This run uses the IHP SG13G2 PDK with a modified .lib file. The gates' delay, capacitance and power values were changed, so the results differ from those of the original IHP SG13G2. The other PDK files (.lef, .gds, wire RC) are unchanged.

File: src/rtl/debounce_edge.sv
// debounce_edge: glitch filter with registered rise/fall strobes.
// The input level is accepted only after STABLE_CYCLES consecutive samples
// that differ from the current debounced level. Partial runs are discarded.
// Optional macro DEBOUNCE_SYNC_EN inserts a 2-flop synchronizer on d, which
// adds 2 clocks to every latency. Without it, d must already be in the clk
// domain.
module debounce_edge #(
  parameter int unsigned STABLE_CYCLES = 4,
  parameter logic        RST_LEVEL     = 1'b0
) (
  input  logic clk,
  input  logic rst,
  input  logic d,
  output logic db,
  output logic rise,
  output logic fall,
  output logic busy
);

  localparam int unsigned CW = $clog2(STABLE_CYCLES + 1);
  localparam logic [CW-1:0] LAST = CW'(STABLE_CYCLES - 1);

  typedef enum logic [1:0] {
    STABLE_LO = 2'd0,
    PEND_HI   = 2'd1,
    STABLE_HI = 2'd2,
    PEND_LO   = 2'd3
  } state_t;

  localparam state_t RST_STATE = RST_LEVEL ? STABLE_HI : STABLE_LO;

  state_t        state;
  logic [CW-1:0] cnt;
  logic          s;

`ifdef DEBOUNCE_SYNC_EN
  logic sync_1, sync_2;

  // Two-flop synchronizer bringing d into the clk domain.
  always_ff @(posedge clk) begin
    // NOTE: sequential state uses non-blocking assignments so every flop
    // samples pre-edge values regardless of statement order.
    if (rst) begin
      sync_1 <= RST_LEVEL;
      sync_2 <= RST_LEVEL;
    end else begin
      sync_1 <= d;
      sync_2 <= sync_1;
    end
  end

  assign s = sync_2;
`else
  assign s = d;
`endif

  // Qualification FSM with run-length counter; all outputs registered.
  always_ff @(posedge clk) begin
    if (rst) begin
      state <= RST_STATE;
      cnt   <= '0;
      db    <= RST_LEVEL;
      rise  <= 1'b0;
      fall  <= 1'b0;
      busy  <= 1'b0;
    end else begin
      // Strobes default low so each one lasts exactly one cycle.
      rise <= 1'b0;
      fall <= 1'b0;
      case (state)
        STABLE_LO: begin
          if (s) begin
            if (LAST == '0) begin
              state <= STABLE_HI;
              db    <= 1'b1;
              rise  <= 1'b1;
              cnt   <= '0;
            end else begin
              state <= PEND_HI;
              busy  <= 1'b1;
              cnt   <= CW'(1);
            end
          end else begin
            cnt <= '0;
          end
        end
        PEND_HI: begin
          if (!s) begin
            // Glitch reject: run ended early, level unchanged.
            state <= STABLE_LO;
            busy  <= 1'b0;
            cnt   <= '0;
          end else if (cnt == LAST) begin
            state <= STABLE_HI;
            busy  <= 1'b0;
            db    <= 1'b1;
            rise  <= 1'b1;
            cnt   <= '0;
          end else begin
            cnt <= cnt + CW'(1);
          end
        end
        STABLE_HI: begin
          if (!s) begin
            if (LAST == '0) begin
              state <= STABLE_LO;
              db    <= 1'b0;
              fall  <= 1'b1;
              cnt   <= '0;
            end else begin
              state <= PEND_LO;
              busy  <= 1'b1;
              cnt   <= CW'(1);
            end
          end else begin
            cnt <= '0;
          end
        end
        PEND_LO: begin
          if (s) begin
            state <= STABLE_HI;
            busy  <= 1'b0;
            cnt   <= '0;
          end else if (cnt == LAST) begin
            state <= STABLE_LO;
            busy  <= 1'b0;
            db    <= 1'b0;
            fall  <= 1'b1;
            cnt   <= '0;
          end else begin
            cnt <= cnt + CW'(1);
          end
        end
        default: begin
          state <= RST_STATE;
          busy  <= 1'b0;
          cnt   <= '0;
        end
      endcase
    end
  end

endmodule
File: config.mk
export PLATFORM = ihp-sg13g2
export DESIGN_NAME = debounce_edge
export DESIGN_NICKNAME = d
export VERILOG_FILES = /design/src/rtl/debounce_edge.sv
export SDC_FILE = /design/constraint.sdc
export NUM_CORES = 1
export LEC_CHECK = 0
export BUFFER_PORTS_ARGS = -buffer_cell sg13g2_buf_2
export CAP_MARGIN = 10
export CELL_PAD_IN_SITES_DETAIL_PLACEMENT = 0
export CELL_PAD_IN_SITES_GLOBAL_PLACEMENT = 1
export CORE_AREA = 35 35 98 101
export DETAILED_ROUTE_END_ITERATION = 7
export DIE_AREA = 0 0 133 136
export LIB_FILES = /design/modified/sg13g2_stdcell_typ_1p20V_25C.lib
export MAX_ROUTING_LAYER = Metal4
export PLACE_DENSITY = 0.41
export SLEW_MARGIN = 20
export SYNTH_ARGS = -nofsm -noshare
export SYNTH_HDL_FRONTEND = slang
export SYNTH_SLANG_ARGS = --single-unit
File: constraint.sdc
create_clock -name clk -period 0.8 [get_ports clk]
set_input_delay 0.2 -clock clk [delete_from_list [all_inputs] [get_ports clk]]
set_output_delay 0.2 -clock clk [all_outputs]
set_load 0.03 [all_outputs]
File: ihp-sg13g2_excerpts/config.mk
# Some lines of ihp-sg13g2/config.mk
# The design's config.mk overrides what is set with ?=.
export DONT_USE_CELLS += \
sg13g2_lgcp_1 \
sg13g2_sighold \
sg13g2_slgcp_1 \
sg13g2_dfrbp_2
export CORE_MARGIN ?= 17.5
export PLACE_DENSITY ?= 0.65
export MIN_ROUTING_LAYER    ?= Metal2
export MAX_ROUTING_LAYER    ?= Metal5
File: ihp-sg13g2_excerpts/tech.lef
# Some lines of ihp-sg13g2/lef/sg13g2_tech.lef
LAYER Metal1
  TYPE ROUTING ;
  DIRECTION HORIZONTAL ;
  PITCH 0.42 ;
  WIDTH 0.16 ;
END Metal1
LAYER Metal2
  TYPE ROUTING ;
  DIRECTION VERTICAL ;
  PITCH 0.48 ;
  WIDTH 0.20 ;
END Metal2
LAYER Metal3
  TYPE ROUTING ;
  DIRECTION HORIZONTAL ;
  PITCH 0.42 ;
  WIDTH 0.20 ;
END Metal3
LAYER Metal4
  TYPE ROUTING ;
  DIRECTION VERTICAL ;
  PITCH 0.48 ;
  WIDTH 0.20 ;
END Metal4
LAYER Metal5
  TYPE ROUTING ;
  DIRECTION HORIZONTAL ;
  PITCH 0.42 ;
  WIDTH 0.20 ;
END Metal5
# Some lines of ihp-sg13g2/lef/sg13g2_stdcell.lef
SITE CoreSite
  CLASS CORE ;
  SIZE 0.48 BY 3.78 ;
END CoreSite
File: ihp-sg13g2_excerpts/setRC.tcl
# Some lines of ihp-sg13g2/setRC.tcl
# kohm/um and pF/um, for estimates until the routed wires are extracted.
set_layer_rc -layer Metal2 -resistance 2.53519E-03 -capacitance 1.69121E-04
set_layer_rc -layer Metal3 -resistance 1.54329E-03 -capacitance 1.82832E-04
set_layer_rc -layer Metal4 -resistance 6.31424E-04 -capacitance 1.66454E-04
set_layer_rc -layer Metal5 -resistance 6.84051E-04 -capacitance 8.57431E-05
set_wire_rc -signal -resistance 2.07259E-03 -capacitance 1.73072E-04
set_wire_rc -clock -resistance 2.48603E-03 -capacitance 1.44812E-04
File: ihp-sg13g2_excerpts/modified/cells.lib
/* modified .lib (not the original values) */
/* Excerpt of the modified library that the flow read. It holds, for a selection of cell families,
   the type with the most total area after synthesis of run 1. Some cells of the worst setup path
   after layout of run 1 are included. Some of that path's arcs have their delay table, with only
   the index points near the path's slews and loads. Where several tables fit an arc's edges, the
   slowest sets its delay; tables that set no delay on this path are left out. The other tables are
   samples, cut to their first index points. Everything else is left out. */
/* /design/modified/sg13g2_stdcell_typ_1p20V_25C.lib (modified) */
library (sg13g2_stdcell_typ_1p20V_25C) {
  delay_model : table_lookup;
  capacitive_load_unit (1,pf);
  leakage_power_unit : "1pW";
  time_unit : "1ns";
  voltage_unit : "1V";
  nom_voltage : 1.2;
  power_lut_template (POWER_7x7ds1) {
    variable_1 : input_transition_time;
    variable_2 : total_output_net_capacitance;
  }
  lu_table_template (TIMING_DELAY_7x7ds1) {
    variable_1 : input_net_transition;
    variable_2 : total_output_net_capacitance;
  }
  power_lut_template (passive_POWER_7x1ds1) {
    variable_1 : input_transition_time;
  }
  cell (sg13g2_a21oi_1) {
    area : 9.072;
    cell_leakage_power : 130.504;
    pin (Y) {
      direction : "output";
      function : "!((A1*A2)+B1)";
      max_capacitance : 0.3;
      timing () {
        related_pin : "A1";
        timing_sense : negative_unate;
        timing_type : combinational;
        cell_rise (TIMING_DELAY_7x7ds1) {
          index_1 ("0.0186, 0.0966");
          index_2 ("0.001, 0.0234");
          values ( \
            "0.0314298, 0.119731", \
            "0.048674, 0.141479" \
          );
        }
      }
    }
    pin (A1) {
      direction : "input";
      capacitance : 0.0030742;
    }
    pin (A2) {
      direction : "input";
      capacitance : 0.00311048;
    }
    pin (B1) {
      direction : "input";
      capacitance : 0.00293586;
    }
  }
  cell (sg13g2_and2_1) {
    area : 9.072;
    cell_leakage_power : 119.721;
    pin (X) {
      direction : "output";
      function : "(A*B)";
      max_capacitance : 0.3;
    }
    pin (A) {
      direction : "input";
      capacitance : 0.00239001;
    }
    pin (B) {
      direction : "input";
      capacitance : 0.00238395;
    }
  }
  cell (sg13g2_and4_1) {
    area : 14.5152;
    pin (X) {
      direction : "output";
      function : "(A*B*C*D)";
      max_capacitance : 0.3;
      timing () {
        related_pin : "C";
        timing_sense : positive_unate;
        timing_type : combinational;
        cell_rise (TIMING_DELAY_7x7ds1) {
          index_1 ("0.0186, 0.0966");
          index_2 ("0.001, 0.0234");
          values ( \
            "0.119396, 0.192625", \
            "0.144307, 0.21779" \
          );
        }
      }
    }
    pin (A) {
      direction : "input";
      capacitance : 0.00222758;
    }
    pin (B) {
      direction : "input";
      capacitance : 0.00234604;
    }
    pin (C) {
      direction : "input";
      capacitance : 0.00234172;
    }
    pin (D) {
      direction : "input";
      capacitance : 0.0023492;
    }
  }
  cell (sg13g2_buf_2) {
    area : 9.072;
    pin (X) {
      direction : "output";
      function : "A";
      max_capacitance : 0.6;
      timing () {
        related_pin : "A";
        timing_sense : positive_unate;
        timing_type : combinational;
        cell_rise (TIMING_DELAY_7x7ds1) {
          index_1 ("0.0186, 0.0966");
          index_2 ("0.001, 0.0468, 0.078");
          values ( \
            "0.0308376, 0.0694111, 0.0934819", \
            "0.0514296, 0.0905977, 0.114642" \
          );
        }
      }
    }
    pin (A) {
      direction : "input";
      capacitance : 0.00227876;
    }
  }
  cell (sg13g2_dfrbpq_1) {
    area : 48.9888;
    cell_leakage_power : 428.833;
    pin (Q) {
      direction : "output";
      function : "IQ";
      max_capacitance : 0.3;
      timing () {
        related_pin : "CLK";
        timing_sense : non_unate;
        timing_type : rising_edge;
        cell_rise (TIMING_DELAY_7x7ds1) {
          index_1 ("0.0186, 0.0966, 0.174");
          index_2 ("0.001, 0.0234, 0.039");
          values ( \
            "0.0859716, 0.121856, 0.14568", \
            "0.106636, 0.142836, 0.166724", \
            "0.120754, 0.156888, 0.180769" \
          );
        }
      }
    }
    pin (CLK) {
      direction : "input";
      capacitance : 0.0026035;
      internal_power () {
        rise_power (passive_POWER_7x1ds1) {
          index_1 ("0.0186, 0.0966");
          values ( \
            "0.0130352, 0.0125794" \
          );
        }
      }
    }
    pin (D) {
      direction : "input";
      capacitance : 0.00133444;
    }
    pin (RESET_B) {
      direction : "input";
      capacitance : 0.00478146;
    }
    ff (IQ,IQN) {
      clear : "RESET_B'";
      clocked_on : "CLK";
      next_state : "D";
    }
  }
  cell (sg13g2_inv_1) {
    area : 5.4432;
    cell_leakage_power : 40.9521;
    pin (Y) {
      direction : "output";
      function : "!(A)";
      max_capacitance : 0.3;
      timing () {
        related_pin : "A";
        timing_sense : negative_unate;
        timing_type : combinational;
        cell_rise (TIMING_DELAY_7x7ds1) {
          index_1 ("0.0186, 0.0966, 0.174");
          index_2 ("0.001, 0.0234, 0.039");
          values ( \
            "0.00987106, 0.0407505, 0.0615058", \
            "0.01912, 0.0611419, 0.0827242", \
            "0.0237405, 0.0772944, 0.101394" \
          );
        }
      }
    }
    pin (A) {
      direction : "input";
      capacitance : 0.0031542;
    }
  }
  cell (sg13g2_nand2_1) {
    area : 7.2576;
    cell_leakage_power : 48.7474;
    pin (Y) {
      direction : "output";
      function : "!(A*B)";
      max_capacitance : 0.3;
      timing () {
        related_pin : "A";
        timing_sense : negative_unate;
        timing_type : combinational;
        cell_rise (TIMING_DELAY_7x7ds1) {
          index_1 ("0.0186, 0.0966");
          index_2 ("0.001, 0.0234");
          values ( \
            "0.0145395, 0.0555906", \
            "0.0279716, 0.0828883" \
          );
        }
      }
    }
    pin (A) {
      direction : "input";
      capacitance : 0.00360741;
    }
    pin (B) {
      direction : "input";
      capacitance : 0.00372265;
    }
  }
  cell (sg13g2_nor2b_2) {
    area : 12.7008;
    cell_leakage_power : 245.315;
    pin (Y) {
      direction : "output";
      function : "!(A+!B_N)";
      max_capacitance : 0.6;
      timing () {
        related_pin : "B_N";
        timing_sense : positive_unate;
        timing_type : combinational;
        cell_rise (TIMING_DELAY_7x7ds1) {
          index_1 ("0.0966, 0.174, 0.3294");
          index_2 ("0.001, 0.0468");
          values ( \
            "0.0617895, 0.133627", \
            "0.0751699, 0.147428", \
            "0.0948149, 0.16792" \
          );
        }
      }
    }
    pin (A) {
      direction : "input";
      capacitance : 0.00499105;
    }
    pin (B_N) {
      direction : "input";
      capacitance : 0.00235881;
    }
  }
  cell (sg13g2_o21ai_1) {
    area : 9.072;
    cell_leakage_power : 102.578;
    pin (Y) {
      direction : "output";
      function : "!((A1+A2)*B1)";
      max_capacitance : 0.3;
      timing () {
        related_pin : "A1";
        timing_sense : negative_unate;
        timing_type : combinational;
        cell_rise (TIMING_DELAY_7x7ds1) {
          index_1 ("0.0186, 0.0966");
          index_2 ("0.001, 0.0234, 0.039");
          values ( \
            "0.0614942, 0.205737, 0.304505", \
            "0.0877204, 0.235549, 0.334578" \
          );
        }
      }
      internal_power () {
        related_pin : "B1";
        rise_power (POWER_7x7ds1) {
          index_1 ("0.0186, 0.0966");
          index_2 ("0.001, 0.0234");
          values ( \
            "0.00139817, 0.00182217", \
            "0.00127155, 0.00162731" \
          );
        }
      }
    }
    pin (A1) {
      direction : "input";
      capacitance : 0.00367499;
    }
    pin (A2) {
      direction : "input";
      capacitance : 0.00364125;
    }
    pin (B1) {
      direction : "input";
      capacitance : 0.0034985;
    }
  }
  cell (sg13g2_or4_1) {
    area : 14.5152;
    cell_leakage_power : 70.7421;
    pin (X) {
      direction : "output";
      function : "(A+B+C+D)";
      max_capacitance : 0.3;
      timing () {
        related_pin : "A";
        timing_sense : positive_unate;
        timing_type : combinational;
        cell_rise (TIMING_DELAY_7x7ds1) {
          index_1 ("0.0186, 0.0966, 0.174");
          index_2 ("0.001, 0.0234");
          values ( \
            "0.036477, 0.0740831", \
            "0.0597402, 0.0972637", \
            "0.0758155, 0.114006" \
          );
        }
      }
    }
    pin (A) {
      direction : "input";
      capacitance : 0.00279488;
    }
    pin (B) {
      direction : "input";
      capacitance : 0.00269692;
    }
    pin (C) {
      direction : "input";
      capacitance : 0.00266154;
    }
    pin (D) {
      direction : "input";
      capacitance : 0.00257287;
    }
  }
  cell (sg13g2_tiehi) {
    area : 7.2576;
    cell_leakage_power : 42.9689;
    pin (L_HI) {
      direction : "output";
      function : "1";
    }
  }
  cell (sg13g2_xor2_1) {
    area : 14.5152;
    cell_leakage_power : 160.791;
    pin (X) {
      direction : "output";
      function : "(A^B)";
      max_capacitance : 0.3;
      timing () {
        related_pin : "B";
        timing_sense : positive_unate;
        timing_type : combinational;
        when : "!A";
        cell_rise (TIMING_DELAY_7x7ds1) {
          index_1 ("0.0186, 0.0966, 0.174");
          index_2 ("0.001, 0.0234");
          values ( \
            "0.0703673, 0.191146", \
            "0.0998054, 0.222626", \
            "0.11982, 0.242712" \
          );
        }
      }
      internal_power () {
        related_pin : "B";
        rise_power (POWER_7x7ds1) {
          index_1 ("0.0186, 0.0966, 0.174");
          index_2 ("0.001, 0.0234");
          values ( \
            "0.00935115, 0.00880016", \
            "0.0084341, 0.00836105", \
            "0.00822927, 0.00825715" \
          );
        }
      }
    }
    pin (A) {
      direction : "input";
      capacitance : 0.0052282;
    }
    pin (B) {
      direction : "input";
      capacitance : 0.00467341;
    }
  }
}
(results with the modified .lib)
-- Cells and area after synthesis of run 1, for the excerpt's cell types
- cells by type (cell ; count ; area (sq um)):
    dfrbpq_1 ; 9 ; 440.9
    xor2_1 ; 2 ; 29.0
    o21ai_1 ; 3 ; 27.2
    inv_1 ; 4 ; 21.8
    nand2_1 ; 3 ; 21.8
    a21oi_1 ; 2 ; 18.1
    and2_1 ; 2 ; 18.1
    and4_1 ; 1 ; 14.5
    or4_1 ; 1 ; 14.5
    nor2b_2 ; 1 ; 12.7
    tiehi ; 1 ; 7.3
    other types (9) ; 11 ; 116.1
    all cells ; 40 ; 742.1

-- Worst setup path after layout of run 1, arc by arc
With extracted wires. A load is pins plus wire; the timer also models wire resistance, so a delay can differ from the table's value at that load.
- path type: input port to flip-flop
- input arrival: 0.2000 ns
- arcs (cell ; pins ; edge in and out ; input wire delay (ns) ; slew at the input (ns) ; fanout ; load capacitance (pF) ; cell delay (ns)):
    buf_2 ; A -> X ; rise -> rise ; 0.0000 ; 0.0001 ; 5 ; 0.0243 ; 0.0453
    xor2_1 ; B -> X ; rise -> rise ; 0.0003 ; 0.0322 ; 3 ; 0.0133 ; 0.1422
    nor2b_2 ; B_N -> Y ; rise -> rise ; 0.0001 ; 0.1262 ; 4 ; 0.0164 ; 0.0910
    and4_1 ; C -> X ; rise -> rise ; 0.0002 ; 0.0445 ; 1 ; 0.0016 ; 0.1295
- data arrival time: 0.6087 ns
- required time: 0.8210 ns
- path slack: 0.2122 ns

(results with the modified .lib)
==> key figures, run 1 <==
STA
  – Clock skew after layout: 0.00403 ns
  – Slew HR: between 90% and 100%
  – Final Setup Violations: 0
  – Tcrit/Tclk final: 73.5%
  – Hold WS: 0.172 ns
  – Unrepaired setup endpoints after global routing: false
  – Fmax: around 1700 MHz
  – Tightest Pin Transition: 0.160 ns
  – Final hold vios: 0
  – Max-fanout violation count: 0
  – Setup TNS: 0 ns
  – Count of pins over their slew limit: 0
  – Final WS setup: 0.212 ns
  – Final min period: 0.588 ns

Routing
  – DRC viols: 0
  – Post-route antenna net violation count: 0
  – DRT Metal2 WL: 675 um
  – Vias/cell: 5.07
  – DR top layer: Metal3
  – DR vias: 294
  – Final wirelength: about 1300 um
  – Metal3 Routed Length: 579 um
  – Wirelength per Cell: 21.6 um
  – Drt pass-1 iters: 2
  – DRT iter0 DRCs: 27
  – Metal4 wire len: 0 um

Worst setup path
  – Crit path kind: primary input to flop
  – CP delay by family, top: simple AND/OR/NAND/NOR gates
  – Startpoint Class: primary input
  – Worst Setup End Kind: flop
  – Buffers and inverters on the worst path: 1
  – Data arrival, critical path: 0.61 ns
  – Worst-path fanout max: 5
  – Worst path max stage delay: 0.14 ns
  – Slowest stage cell, crit path: xor2_1
  – Worst-path cell chain: buf_2 -> xor2_1 -> nor2b_2 -> and4_1
  – Worst EP required: 0.82 ns

Logic synthesis
  – Syn Area/Cell: between 15 and 20 sq um
  – Synth cell types: 20
  – Yosys reg bits: 9
  – Commonest register cell after synthesis: dfrbpq_1
  – Syn Std Cell Area: 742 sq um
  – Gate Count Post-Synth: 40
  – Register area share after synthesis: 59.4%
  – Ys Warns: 1

Clocking
  – Root buf cell: buf_2
  – Clock sink count: 9
  – Number of setup buffers added after CTS: 0
  – Worst-path clk slew: 0.03 ns
  – Resize count post-CTS: 0
  – Clock Latency Late Sink: 0.08 ns
  – Clock Path Buffers: 2
  – Htree depth: 1
  – Hold-fix buffers, CTS: 0
  – Inserted Clock Buffers: 3
  – CTS tree: done

Power
  – Tot Pwr: 1020 uW
  – Power per cell area: between 1000 and 1500 nW/um^2
  – Static leakage: 0.136 uW
  – Peak supply drop: 3.82 mV

Global route
  – Vias in the first global route: 340
  – First-pass GRT wire length: 2180 um
  – GRT overflow: 0
  – Largest net degree at the start of global routing: 8
  – GRT Util Overall: 1.62%
  – Initial antenna violation count: 0

Die
  – Chip width: approximately 130 um
  – Die area: 18100 sq um
  – Initial Util: 19.5%
  – Die Height: 136 um
  – Tap Cells: 0
  – Site Rows: 16
  – I/O pin total: 7
  – Core outline area: 3800 sq um

Finish
  – Share of cells above drive strength 1: 17.2%
  – Synth-to-layout area growth: 19.6%
  – Commonest cells after routing, fill and taps aside: dfrbpq_1, tiehi, buf_2
  – N_diodes: 0
  – Fin nets: a little over 60
  – Fillers: ~280

Placement
  – Final GP Congestion: 0.564
  – Dpl hpwl: ~940 um
  – Pre-CTS worst setup slack: 0.116 ns
  – PortBufs: 6

Job
  – Max-Cap Viols: 0

Worst hold path
  – Worst hold path class: flop to flop

Outcome
  – Status: finished clean
-- sequential cells by signal (all words and copies together), names as in the netlist --
register	cells
busy	1
db	1
rise	1
cnt	3
fall	1
state	2
-- report_power, final --
group | switching, uW | internal (uW)
registers | 10.5 | 745
logic | 40.2 | 30.6
clock network | 96.8 | 98.9
-- cell type report --
cell class	instances	area (sq um)	area share, %
clock inverter	1	5.44	0.613
inverter	4	21.8	2.45
clock buffer	3	27.2	3.07
timing repair buffer	6	54.4	6.13
sequential	9	441	49.7
tie	9	65.3	7.36
multi-input combinational	26	272	30.7
-- synthesized netlist by cell type, types with 2 or more instances --
| master | instances | area share, % |
|---|---|---|
| nand2_1 | 3 | 2.9 |
| nand3_1 | 2 | 2.4 |
| dfrbpq_1 | 9 | 59 |
| inv_1 | 4 | 2.9 |
| a21oi_1 | 2 | 2.4 |
| xor2_1 | 2 | 3.9 |
| and2_1 | 2 | 2.4 |
| o21ai_1 | 3 | 3.7 |
| nand2b_1 | 2 | 2.4 |
-- metrics by stage --
step / instance area (sq um) / utilization, % / instances
global route: 887 / 23.3 / 58
floorplan: 800 / - / 48
global placement: 855 / 22.5 / 54
detailed placement: 855 / 22.5 / 54
CTS: 887 / 23.3 / 58
finish: 887 / 23.3 / 58
-- metal layers --
layer,vias up,track usage (%)
Metal2,127,2.71
Metal1,167,-
Metal5,-,-
Metal3,0,2.03
Metal4,0,0
-- tightest hold or removal path, cell delays in order (launching register included) --
cell and delay [ns]:
dfrbpq_1 0.12, inv_1 0.02, nor4_1 0.02
-- cell families (layout without fill, tap and decap cells) --
| family | Yosys count | after routing | share of synthesized area (%) |
|---|---|---|---|
| and+or+nand+nor | 18 | 18 | 24.9 |
| DFF | 9 | 9 | 59.4 |
| AOI/OAI and AO/OA | 6 | 6 | 7.82 |
| buffers and inverters | 4 | 14 | 2.93 |
| xor gates and xnor gates | 2 | 2 | 3.91 |
| other | 1 | 9 | 0.978 |
-- path summary, 6_finish.rpt --
check / startpoint / to / slack (ns) / cells past startpoint
max: d / cnt[2]$_SDFF_PP0_ / 0.21 / 4
min: state[1]$_SDFFE_PP0P_ / fall$_SDFF_PP0_ / 0.17 / 2
max reg2reg: state[1]$_SDFFE_PP0P_ / cnt[2]$_SDFF_PP0_ / 0.24 / 3
min reg2reg: state[1]$_SDFFE_PP0P_ / fall$_SDFF_PP0_ / 0.17 / 2
No activity file was read; power rests on OpenSTA's default activity.
==> inputs of run 2 (changes only) <==
- ABC_AREA: unset -> 1
- PLACE_DENSITY: 0.41 -> 0.42
(results with the modified .lib)
==> run 2 against run 1 <==
Against the previous run: via count down 2.4%; worst hold slack got worse by 0.029 ns; routed wire length down 1.7%; synthesized cell count grew 20%; power is 4.2% lower; register-to-register slack gained 0.19 ns; critical path type is now flop to output pin.
==> key figures, run 2 <==
Clocking
  – Root buf cell: buf_2 (unchanged)
  – Htree depth: 1 (unchanged)
  – Clock sink count: 9 (unchanged)
  – Number of setup buffers added after CTS: 0 (unchanged)
  – Resize count post-CTS: 0 (unchanged)
  – Clock Latency Late Sink: 0.09 ns (was 0.08 ns)
  – Worst-path clk slew: 0.04 ns (was 0.03 ns)
  – Inserted Clock Buffers: 3 (unchanged)
  – Clock Path Buffers: 2 (unchanged)
  – Hold-fix buffers, CTS: 0 (unchanged)
  – CTS tree: done (unchanged)

Placement
  – Dpl hpwl: 995 um (was 936 um)
  – PortBufs: 6 (unchanged)
  – Final GP Congestion: 0.564 (unchanged)

Finish
  – Synth-to-layout area growth: 18.9% (was 19.6%)
  – Fin nets: 70 (was 62)
  – Number of flip-flops in the largest register: 3 (unchanged)
  – Share of cells above drive strength 1: 30.3% (was 17.2%)
  – Largest regs: cnt x3, state x2 (unchanged)
  – Commonest cells after routing, fill and taps aside: dfrbpq_1, tiehi, buf_2 (unchanged)
  – Final core utilization: 24.0% (was 23.3%)
  – Reg with most FFs: cnt (unchanged)
  – N_diodes: 0 (unchanged)

Worst setup path
  – R2R Setup Slk: 0.43 ns (was 0.24 ns)
  – CP delay by family, top: flip-flops (was simple AND/OR/NAND/NOR gates)
  – CP Depth: 1 (was 4)
  – Slowest stage cell, crit path: dfrbpq_1 (was xor2_1)
  – Startpoint Class: flop (was primary input)
  – Buffers and inverters on the worst path: 1 (unchanged)
  – Data arrival, critical path: 0.25 ns (was 0.61 ns)
  – Worst EP required: 0.60 ns (was 0.82 ns)
  – Crit path kind: flop to output pin (was primary input to flop)
  – Worst-path cell chain: buf_2 (was buf_2 -> xor2_1 -> nor2b_2 -> and4_1)
  – Worst Setup End Kind: output pin (was flop)
  – Worst-path fanout max: 2 (was 5)
  – Cell depth of the worst flop-to-flop path: 6 (was 3)
  – Worst path max stage delay: 0.10 ns (was 0.14 ns)

Logic synthesis
  – Gate Count Post-Synth: 48 (was 40)
  – Register area share after synthesis: 57.4% (was 59.4%)
  – Synth cell types: 12 (was 20)
  – Synth top area cells: dfrbpq_1, nor3_1, nor2_1 (was dfrbpq_1, xor2_1, o21ai_1)
  – Yosys top cell by area: dfrbpq_1 (unchanged)
  – Ys Warns: 1 (unchanged)
  – Share of the synthesized area in the top cell type: 57.4% (was 59.4%)
  – Syn Std Cell Area: 767 sq um (was 742 sq um)
  – Commonest cells in the netlist: dfrbpq_1, nor2_1, nor3_1, inv_1, nor2_2 (was dfrbpq_1, inv_1, nand2_1, o21ai_1)
  – Yosys reg bits: 9 (unchanged)
  – Commonest register cell after synthesis: dfrbpq_1 (unchanged)
  – Syn Area/Cell: 16.0 sq um (was 18.6 sq um)
  – Top-count cell post-synth: dfrbpq_1 (unchanged)

STA
  – Count of pins over their slew limit: 0 (unchanged)
  – Setup TNS: 0 ns (unchanged)
  – Tcrit/Tclk final: 55.7% (was 73.5%)
  – Final hold vios: 0 (unchanged)
  – Slew HR: 97.1% (was 93.6%)
  – Final min period: 0.445 ns (was 0.588 ns)
  – Fmax: 2250 MHz (was 1700 MHz)
  – Max-fanout violation count: 0 (unchanged)
  – Final Setup Violations: 0 (unchanged)
  – Tightest Pin Transition: 0.0733 ns (was 0.160 ns)
  – Clock skew after layout: 0.00515 ns (was 0.00403 ns)
  – Unrepaired setup endpoints after global routing: false (unchanged)

Routing
  – DR vias: 287 (was 294)
  – Drt pass-1 iters: 2 (unchanged)
  – DRT iter0 DRCs: 14 (was 27)
  – Final wirelength: 1230 um (was 1260 um)
  – DRC viols: 0 (unchanged)
  – Wirelength per Cell: 18.7 um (was 21.6 um)
  – Vias/cell: 4.35 (was 5.07)
  – Post-route antenna net violation count: 0 (unchanged)

Die
  – Die Height: 136 um (unchanged)
  – I/O pin total: 7 (unchanged)
  – Tap Cells: 0 (unchanged)
  – Die area: 18100 sq um (unchanged)
  – Chip width: 133 um (unchanged)
  – Initial Util: 20.2% (was 19.5%)
  – Site Rows: 16 (unchanged)
  – Core outline area: 3800 sq um (unchanged)

Power
  – Static leakage: 0.134 uW (was 0.136 uW)
  – Cell-internal power: 846 uW (was 874 uW)
  – Peak supply drop: 2.14 mV (was 3.82 mV)
  – Switching Power: 133 uW (was 148 uW)
  – Switching Fraction: 13.6% (was 14.4%)
  – Comb pwr share: 4.0% (was 6.9%)
  – Register share of total power: 75.4% (was 73.9%)
  – Power per cell area: 1070 nW/um^2 (was 1150 nW/um^2)
  – Clock Power Share: 20.6% (was 19.2%)

Global route
  – GRT Util Overall: 1.49% (was 1.62%)
  – GRT overflow: 0 (unchanged)
  – First-pass GRT wire length: 1910 um (was 2180 um)
  – Initial antenna violation count: 0 (unchanged)
  – Vias in the first global route: 321 (was 340)
  – Largest net degree at the start of global routing: 7 (was 8)

Worst hold path
  – Hold path depth: 2 (unchanged)
  – Worst hold path class: flop to flop (unchanged)

Job
  – Max-Cap Viols: 0 (unchanged)

Outcome
  – Status: finished clean (unchanged)
## run 2: metal layers
metal,GRT usage [%],up-vias,wire length (um)
Metal5,-,-,0
Metal4,0,0,0
Metal3,2.05,0,572
Metal2,2.26,109,661
Metal1,-,178,-
## run 2: path summary, 6_finish.rpt
kind	from	end
max	busy$_SDFFE_PP0P_	busy
min	cnt[2]$_SDFF_PP0_	cnt[2]$_SDFF_PP0_
max reg2reg	state[0]$_SDFFE_PP0P_	db$_SDFFE_PP0P_
min reg2reg	cnt[2]$_SDFF_PP0_	cnt[2]$_SDFF_PP0_
## run 2: power groups by stage
stage | clock network (uW) | logic [uW] | registers (uW)
after floorplan | 0 | 20.6 | 748
after global placement | 0 | 41.0 | 745
after detailed placement | 0 | 40.1 | 745
after CTS | 213 | 40.1 | 737
after global routing | 229 | 45.8 | 738
final | 202 | 39.2 | 738
## run 2: final cells by class
cell class                      count  area, sq um
Clock buffer                        3         27.2
Clock inverter                      1         5.44
Fill cell                         282         2890
Inverter                            9         54.4
Multi-Input combinational cell     29          265
Sequential cell                     9          441
Tie cell                            9         65.3
Timing Repair Buffer                6         54.4
## run 2: worst register-to-register path, stage delays in order, from the launching register on
cell	delay, ns
dfrbpq_1	0.13
nand2_2	0.05
nor2_2	0.05
nand2_2	0.04
inv_2	0.01
nor2_2	0.01
inv_2	0.01
## run 2: metrics by stage
| stage | setup WS, ns | instance area, sq um | hold slack [ns] | std cells | power [uW] |
|---|---|---|---|---|---|
| 3_3_place_gp | 0.322 | 880 | 0.141 | 62 | 786 |
| 2_1_floorplan | 0.393 | 826 | 0.134 | 56 | 769 |
| 6_report | 0.355 | 913 | 0.143 | 66 | 979 |
| 3_5_place_dp | 0.326 | 880 | 0.141 | 62 | 785 |
| 4_1_cts | 0.343 | 913 | 0.147 | 66 | 991 |
| 5_1_grt | 0.330 | 913 | 0.155 | 66 | 1010 |
## run 2: cell families after synthesis
| family | after synthesis | synth area share [%] |
|---|---|---|
| AOI/OAI and AO/OA | 1 | 1.18 |
| other | 1 | 0.946 |
| buffers and inverters | 9 | 7.09 |
| and+or+nand+nor | 28 | 33.3 |
| DFF | 9 | 57.4 |
